[config.mk]
export PLATFORM = asap7
export DESIGN_NAME = cin_auto_align
export DESIGN_NICKNAME = d
export VERILOG_FILES = /design/src/rtl/cin_auto_align.sv
export SDC_FILE = /design/constraint.sdc
export NUM_CORES = 1
export LEC_CHECK = 0
export ABC_AREA = 1
export BUFFER_PORTS_ARGS = -buffer_cell BUFx2_ASAP7_75t_R
export CAP_MARGIN = 40
export CORE_MARGIN = 2.5
export CORE_UTILIZATION = 45
export CORNER = TC
export DETAILED_ROUTE_END_ITERATION = 8
export GPL_ROUTABILITY_DRIVEN = 0
export PLACE_DENSITY = 0.74
export SKIP_CTS_REPAIR_TIMING = 1
export SYNTH_ARGS = -nofsm -noshare
export SYNTH_HDL_FRONTEND = slang
export SYNTH_SLANG_ARGS = --single-unit
export TNS_END_PERCENT = 1
[constraint.sdc]
# times in ps, capacitances in fF
create_clock -name sysclk_i -period 380 [get_ports sysclk_i]
set_input_delay 76 -clock sysclk_i [delete_from_list [all_inputs] [get_ports sysclk_i]]
set_output_delay 76 -clock sysclk_i [all_outputs]
set_load 0.5 [all_outputs]
[src/rtl/cin_auto_align.sv]
// Hardware IDELAY eye-scan and bitslip training engine.
// Channels are trained one at a time: sweep taps, centre on the widest clean window, then slip to the training word.
module cin_auto_align #(
   parameter int                    NCHAN         = 1,
   parameter int                    TAP_BITS      = 5,
   parameter int                    DATA_WIDTH    = 4,
   parameter logic [DATA_WIDTH-1:0] TRAIN_WORD    = DATA_WIDTH'(4'h6),
   parameter int                    SETTLE_CYCLES = 16,
   parameter int                    DWELL_CYCLES  = 1024,
   parameter int                    MIN_EYE       = 4
) (
   input  logic                          sysclk_i,
   input  logic                          rst_i,
   input  logic                          start_i,
   input  logic [NCHAN-1:0]              chan_mask_i,
   input  logic [NCHAN-1:0]              biterr_i,
   input  logic [NCHAN*DATA_WIDTH-1:0]   data_i,
   output logic [NCHAN-1:0]              idelay_load_o,
   output logic [TAP_BITS-1:0]           idelay_value_o,
   output logic [NCHAN-1:0]              bitslip_o,
   output logic                          busy_o,
   output logic                          done_o,
   output logic [NCHAN-1:0]              fail_o,
   output logic [NCHAN*TAP_BITS-1:0]     eye_center_o,
   output logic [NCHAN*(TAP_BITS+1)-1:0] eye_width_o
);

   localparam int CH_W    = (NCHAN > 1) ? $clog2(NCHAN) : 1;
   localparam int CNT_MAX = (SETTLE_CYCLES > DWELL_CYCLES) ? SETTLE_CYCLES : DWELL_CYCLES;
   localparam int CNT_W   = $clog2(CNT_MAX + 1);
   localparam int SLIP_W  = $clog2(DATA_WIDTH + 1);
   localparam int LEN_W   = TAP_BITS + 1;

   typedef enum logic [3:0] {
      S_IDLE, S_SELECT, S_LOAD, S_SETTLE, S_DWELL, S_EVAL,
      S_CENTER, S_CHECK, S_SLIP, S_NEXT, S_DONE
   } state_t;

   state_t              state, state_nxt;
   logic [CH_W-1:0]     ch;
   logic [NCHAN-1:0]    mask_q;
   logic [TAP_BITS-1:0] tap;
   logic [TAP_BITS-1:0] run_start, best_start;
   logic [LEN_W-1:0]    run_len, best_len;
   logic                err;
   logic [CNT_W-1:0]    cnt;
   logic [SLIP_W-1:0]   slips;
   logic                checking;   // settle leads to CHECK rather than DWELL

   logic [NCHAN-1:0]    fail_q;
   logic [NCHAN*TAP_BITS-1:0] center_q;
   logic [NCHAN*LEN_W-1:0]    width_q;

   logic [NCHAN-1:0]    ch_sel;
   logic [LEN_W-1:0]    run_len_inc;
   logic [TAP_BITS-1:0] center;
   logic                word_match;
   logic                settle_last, dwell_last, tap_last;

   assign ch_sel      = NCHAN'(1) << ch;
   assign run_len_inc = run_len + LEN_W'(1);
   assign center      = best_start + TAP_BITS'(best_len >> 1);
   assign word_match  = (data_i[ch*DATA_WIDTH +: DATA_WIDTH] == TRAIN_WORD);
   assign settle_last = (cnt == CNT_W'(SETTLE_CYCLES - 1));
   assign dwell_last  = (cnt == CNT_W'(DWELL_CYCLES - 1));
   assign tap_last    = (tap == {TAP_BITS{1'b1}});

   assign fail_o       = fail_q;
   assign eye_center_o = center_q;
   assign eye_width_o  = width_q;

   // NOTE: every always_comb output gets a default before the case so no path leaves it unassigned (no latches).
   always_comb begin
      state_nxt      = state;
      idelay_load_o  = '0;
      idelay_value_o = '0;
      bitslip_o      = '0;
      busy_o         = (state != S_IDLE) && (state != S_DONE);
      done_o         = (state == S_DONE);
      case (state)
         S_IDLE:   if (start_i) state_nxt = S_SELECT;
         S_SELECT: state_nxt = mask_q[ch] ? S_LOAD : S_NEXT;
         S_LOAD: begin
            idelay_load_o  = ch_sel;
            idelay_value_o = tap;
            state_nxt      = S_SETTLE;
         end
         S_SETTLE: if (settle_last) state_nxt = checking ? S_CHECK : S_DWELL;
         S_DWELL:  if (dwell_last) state_nxt = S_EVAL;
         S_EVAL:   state_nxt = tap_last ? S_CENTER : S_LOAD;
         S_CENTER: state_nxt = (best_len < LEN_W'(MIN_EYE)) ? S_NEXT : S_LOAD;
         S_CHECK: begin
            if (word_match || slips == SLIP_W'(DATA_WIDTH)) state_nxt = S_NEXT;
            else                                             state_nxt = S_SLIP;
         end
         S_SLIP: begin
            bitslip_o = ch_sel;
            state_nxt = S_SETTLE;
         end
         S_NEXT:  state_nxt = (ch == CH_W'(NCHAN - 1)) ? S_DONE : S_SELECT;
         S_DONE:  state_nxt = S_IDLE;
         default: state_nxt = S_IDLE;
      endcase
   end

   // NOTE: sequential state uses non-blocking assignments only, so every register sees pre-edge values.
   always_ff @(posedge sysclk_i) begin
      if (rst_i) begin
         state      <= S_IDLE;
         ch         <= '0;
         mask_q     <= '0;
         tap        <= '0;
         run_start  <= '0;
         run_len    <= '0;
         best_start <= '0;
         best_len   <= '0;
         err        <= 1'b0;
         cnt        <= '0;
         slips      <= '0;
         checking   <= 1'b0;
         fail_q     <= '0;
         center_q   <= '0;
         width_q    <= '0;
      end else begin
         state <= state_nxt;
         case (state)
            S_IDLE: begin
               if (start_i) begin
                  mask_q   <= chan_mask_i;
                  fail_q   <= '0;
                  center_q <= '0;
                  width_q  <= '0;
                  ch       <= '0;
               end
            end
            S_SELECT: begin
               tap        <= '0;
               run_start  <= '0;
               run_len    <= '0;
               best_start <= '0;
               best_len   <= '0;
               slips      <= '0;
               checking   <= 1'b0;
            end
            S_LOAD: begin
               cnt <= '0;
               err <= 1'b0;
            end
            S_SETTLE: cnt <= settle_last ? '0 : cnt + CNT_W'(1);
            S_DWELL: begin
               err <= err | biterr_i[ch];
               cnt <= cnt + CNT_W'(1);
            end
            S_EVAL: begin
               if (!err) begin
                  if (run_len == '0) run_start <= tap;
                  run_len <= run_len_inc;
                  // Strictly greater: the lowest of equal-width windows is kept.
                  if (run_len_inc > best_len) begin
                     best_start <= (run_len == '0) ? tap : run_start;
                     best_len   <= run_len_inc;
                  end
               end else begin
                  run_len <= '0;
               end
               if (!tap_last) tap <= tap + TAP_BITS'(1);
            end
            S_CENTER: begin
               center_q[ch*TAP_BITS +: TAP_BITS] <= center;
               width_q[ch*LEN_W +: LEN_W]        <= best_len;
               if (best_len < LEN_W'(MIN_EYE)) begin
                  fail_q[ch] <= 1'b1;
               end else begin
                  tap      <= center;
                  checking <= 1'b1;
               end
            end
            S_CHECK: begin
               if (!word_match) begin
                  if (slips == SLIP_W'(DATA_WIDTH)) fail_q[ch] <= 1'b1;
                  else                              slips <= slips + SLIP_W'(1);
               end
            end
            S_SLIP: cnt <= '0;
            S_NEXT: if (ch != CH_W'(NCHAN - 1)) ch <= ch + CH_W'(1);
            default: ;
         endcase
      end
   end

endmodule

Word-level counts from Yosys, hierarchy flattened
Index checks and enable logic that the tools add are counted.

Bits of input ports: 9. Output and inout port bits: 21. Logic and storage cells: 141. Register bits after elaboration: 61.

Bitwise gates (word level): 2. Reductions and logical operators: 26. Add/subtract/negate cells: 8. Shift-type cells: 6. Order comparisons: 4. $mul: 2. Eq/ne operators: 27. Mux-type cells: 51.

Operators by type and width (count): 4-bit negation with 34-bit output (2); 5-bit two-way mux (8); 4-bit one-hot mux with 9 select lines (1); 6-bit one-hot mux with 2 select lines (3); 5-bit by 34-bit variable shift with 5-bit output, first input constant (1); 6-bit by 34-bit variable shift with 6-bit output, first input constant (1); 5-bit by 34-bit indexed part select with 5-bit output (1); 6-bit by 34-bit indexed part select with 6-bit output (1); 11-bit one-hot mux with 3 select lines (1); 5-bit one-hot mux with 2 select lines (3); 4-bit two-way mux (6); 6-bit two-way mux (4); 2-bit != test, second input constant (11); 4-bit by 3-bit == test with 1-bit output, second input constant (5); 5-bit one-hot mux with 3 select lines (1); 4-bit == test, second input constant (3); 1-bit two-way mux (12); 3-bit AND reduction (4); 2-bit nonzero test (6); 11-bit by 1-bit adder with 11-bit output, second input constant (1); 11-bit by 10-bit == test with 1-bit output, second input constant (1); 11-bit by 4-bit == test with 1-bit output, second input constant (1); 11-bit two-way mux (1); 2-bit AND reduction (5); other kinds (34) (43).

Depth between registers and ports, before layout
Word-level depth: 7. Mapped depth: 11. Mapped depth without buffers: 10.

Worst setup path after synthesis
No wires, ideal clock.

Path type: register -> register. Start: register run_len[0]. End: register best_len[3]. Setup slack: 71.6 ps. Setup time: 20.3 ps. Arrival: 288.1 ps. Cell stages (with the launch flop): 12. Period minus slack after synthesis: 308.4 ps. Path through: DFFHQNx1 > NOR2x2 > INVx4 > OAI21x1 > AOI21x1 > NOR2x1 > NAND2x2 > NOR2x2 > OAI21x1 > BUFx6f > OAI21x1 > NOR2x2.

Cells in the longest elaborated chain, start to end: 4. Elaborated cells between the ends (all ways): 7. Classes of those cells: add/sub: 1; order compare: 1; eq/ne: 1; mux: 3; reduce/logical: 1.

Ends and longest elaborated chain: start, declared (RTL line 44) `logic [LEN_W-1:0] run_len, best_len;`; start signal, assigned (RTL line 157) `run_len <= run_len_inc;`; 6-bit by 1-bit adder with 6-bit output (*) (RTL line 61) `assign run_len_inc = run_len + LEN_W'(1);`; 6-bit > comparator or 6-bit two-way mux (tied branches) (RTL line 159) `if (run_len_inc > best_len) begin`; 2-bit != test (no line) or 6-bit two-way mux (tied branches); 3-bit AND reduction (no line) or 6-bit one-hot mux with 2 select lines (tied branches); end signal, assigned (RTL line 161) `best_len <= run_len_inc;`; end, declared (RTL line 44).

Mark *: on every way between the ends. The rest lies on a longest branch, timed or not. The select of a mux whose other input is x is not followed. A chain may end at the register's enable or synchronous reset.

Worst setup path in the final report
Start: register state[1]. End: output idelay_value_o[4].

Cells in the longest elaborated chain, start to end: 2.

Ends and longest elaborated chain: start, declared (RTL line 39) `state_t state, state_nxt;`; start signal, assigned (RTL line 125) `state <= state_nxt;`; 4-bit by 2-bit == test with 1-bit output (RTL line 80) `case (state)`; 5-bit two-way mux (RTL line 80); end, declared (RTL line 19) `output logic [TAP_BITS-1:0] idelay_value_o,`.

No other way between the ends.

==> impl_metrics.env <==
export IMPL_n_antenna_cell=0
export IMPL_clock_root_buffer="BUFx4"
export IMPL_crit_type="flip-flop to primary output"
export IMPL_clk_pin_slew_worst_paths_ps=22
export IMPL_grt_overflow_total=0
export IMPL_boundaryPins=30
export IMPL_fin_crit_sh_pct=90.5
export IMPL_hold_depth=2
export IMPL_peakVddDrop_v=0.00688
export IMPL_stdcell_count=549
export IMPL_via_per_inst=6.52
export IMPL_slew_headroom_pct=63.6
export IMPL_synth_cells=432
export IMPL_layout_commonest_cell="INVx1"
export IMPL_port_buffers=29
export IMPL_cts_max_level=3
export IMPL_synth_seq_cells=60
export IMPL_synth_area_leader_cell="DFFHQNx1"
export IMPL_syn_nets=444
export IMPL_r2r_setup_slack_ps=46
export IMPL_min_delay_path_class="input port to flip-flop"
export IMPL_drive_gt1_share_pct=34.0
export IMPL_drt_iter0_drc=53
export IMPL_yosysUniqueCellTypes=40
export IMPL_worst_pin_slew_ps=116
export IMPL_cp_required_ps=304
export IMPL_cts_buffers=9
export IMPL_drtAntennaViolNets=0
export IMPL_synth_area_um2=54.0
export IMPL_rsz0062_at_grt="false"
export IMPL_hold_start="chan_mask_i"
export IMPL_utilization_pct=52.2
export IMPL_grt_usage_pct=5.00
export IMPL_core_area_um2=115
export IMPL_routed_wl_um=1000
export IMPL_dieHeight_um=16.0
export IMPL_die_area_um2=255
export IMPL_ys_flop_type="DFFHQNx1"
export IMPL_setup_viol=0
export IMPL_fin_skew_ps=4.48
export IMPL_grt_pass1_wl_um=1620
export IMPL_grt_max_degree=35
export IMPL_nFillCells=600
export IMPL_post_drt_wl_per_cell_um=1.83
export IMPL_status="finished clean"
export IMPL_cts_num_sinks=60
export IMPL_yosys_warnings=1
export IMPL_start_util_pct=47.1
export IMPL_synthTopCellsByArea="DFFHQNx1, AOI21x1, NOR2x2, AND2x2, OAI21x1"
export IMPL_r2r_start="best_len[1]"
export IMPL_arrival_ps=268
export IMPL_async_flop_share_pct=0
export IMPL_grt_pass1_vias=3349
export IMPL_drc_errors=0
export IMPL_setup_tns_ps=0
export IMPL_cts_tree="built"
export IMPL_path_max_fanout=11
export IMPL_place_hpwl_um=793
export IMPL_reg2reg_depth=9
export IMPL_slew_viol_final=0
export IMPL_endpoint_kind="primary output"
export IMPL_synth_avg_cell_area_um2=0.125
export IMPL_post_route_min_period_ps=344
export IMPL_r2r_end="tap[2]"
export IMPL_syn_to_final_growth_pct=11.0
export IMPL_startpoint_type="flip-flop"
export IMPL_rows=39
export IMPL_final_hold_violation_count=0
export IMPL_dieWidth_um=16.0
export IMPL_yosysSeqAreaShare_pct=32.4
export IMPL_clock_path_buffers=2
export IMPL_leakagePower_nw=55.2
export IMPL_synth_top_area_share_pct=32.4
export IMPL_hold_end="mask_q"
export IMPL_dp_cells=533
export IMPL_fmax_ghz=2.91
export IMPL_powerDensity_mw_per_mm2=15000
export IMPL_drtPass1Iterations=3
export IMPL_nets=478
export IMPL_vias=3578
export IMPL_clkLatencyLatePin_ps=64
export IMPL_cap_violations=0
export IMPL_total_power_mw=0.899
export IMPL_final_cell_mix="INVx1, DFFHQNx1, AOI21x1"
-- report_power, final --
part | leakage [nW] | internal (mW) | switching (mW) | total, mW
Clock | 3.06 | 0.108 | 0.0749 | 0.183
Combinational | 38.8 | 0.175 | 0.234 | 0.409
Sequential | 13.3 | 0.258 | 0.0494 | 0.307
Total | 55.2 | 0.541 | 0.358 | 0.899
-- state kept, by name, summed over array words and instances (netlist names) --
register      flops
best_len          6
best_start        5
checking          1
cnt              11
err               1
eye_center_o      5
eye_width_o       6
fail_o            1
mask_q            1
run_len           6
run_start         5
slips             3
state             4
tap               5
-- layer usage --
metal	vias up	share of wire (%)	GRT usage, %	routed length [um]
M1	1463	-	-	-
M2	1944	42	11.4	420
M3	141	47	9.39	471
M4	30	7.7	1.61	77
M5	0	3.2	1.93	32
M6	0	0	0	0
M7	-	0	0	0
-- synthesized netlist by cell type, types with 7 or more instances --
library cell,n
AO32x1,7
NAND2x1,24
NOR2x1,31
OAI21x1,25
OA21x2,15
INVx1,61
NOR2x2,22
AO21x1,20
AOI21x1,36
AND2x2,35
AND2x4,8
AND3x1,21
DFFHQNx1,60
-- how the worst max path moves through the flow --
stage / start / to / slack (ps) / depth (start not counted)
finish: state[1] / idelay_value_o[4] / 36 / 4
CTS: state[1] / idelay_value_o[4] / 35 / 4
floorplan: run_len[0] / best_len[3] / 72 / 11
global route: state[0] / idelay_value_o[4] / 24 / 5
detailed placement: best_len[1] / tap[2] / 50 / 9
global placement: best_len[1] / tap[3] / 55 / 8
-- area by class of cell --
| type | count | area (um2) | share of cell area (%) |
|---|---|---|---|
| multi-input cells | 290 | 32.0 | 53.3 |
| flip-flops and latches | 60 | 17.5 | 29.2 |
| inverters | 71 | 3.41 | 5.69 |
| repair buffers | 34 | 2.55 | 4.25 |
| well taps | 78 | 2.27 | 3.79 |
| clock buffers | 13 | 2.03 | 3.38 |
| clock inverters | 3 | 0.248 | 0.413 |
-- logic make-up (layout without fill, tap and decap cells) --
kind of cell	Yosys count	in the layout	synth area share [%]
AND/OR/NAND/NOR	167	167	32.7
AO/OA/AOI/OAI	114	114	23.6
buffers and inverters	82	121	8.42
flip-flops	60	60	32.4
XOR/XNOR	6	6	1.81
adder cells (fa/ha/maj)	3	3	1.13
-- through the flow --
step / hold WS (ps) / area, um2 / setup slack (ps)
final: 43.8 / 60.0 / 36.2
after floorplan: 49.5 / 54.0 / 71.6
after global placement: 51.0 / 57.7 / 54.8
after global routing: 39.2 / 60.0 / 24.0
after CTS: 41.3 / 60.0 / 34.8
after detailed placement: 51.1 / 57.7 / 49.8
-- critical path: stages (launching register included) --
cell and delay, ps:
DFFHQNx1 81, NOR2x2 43, NAND2x2 40, NOR2x1 17, BUFx2 22
(Power assumes the default switching activity.)
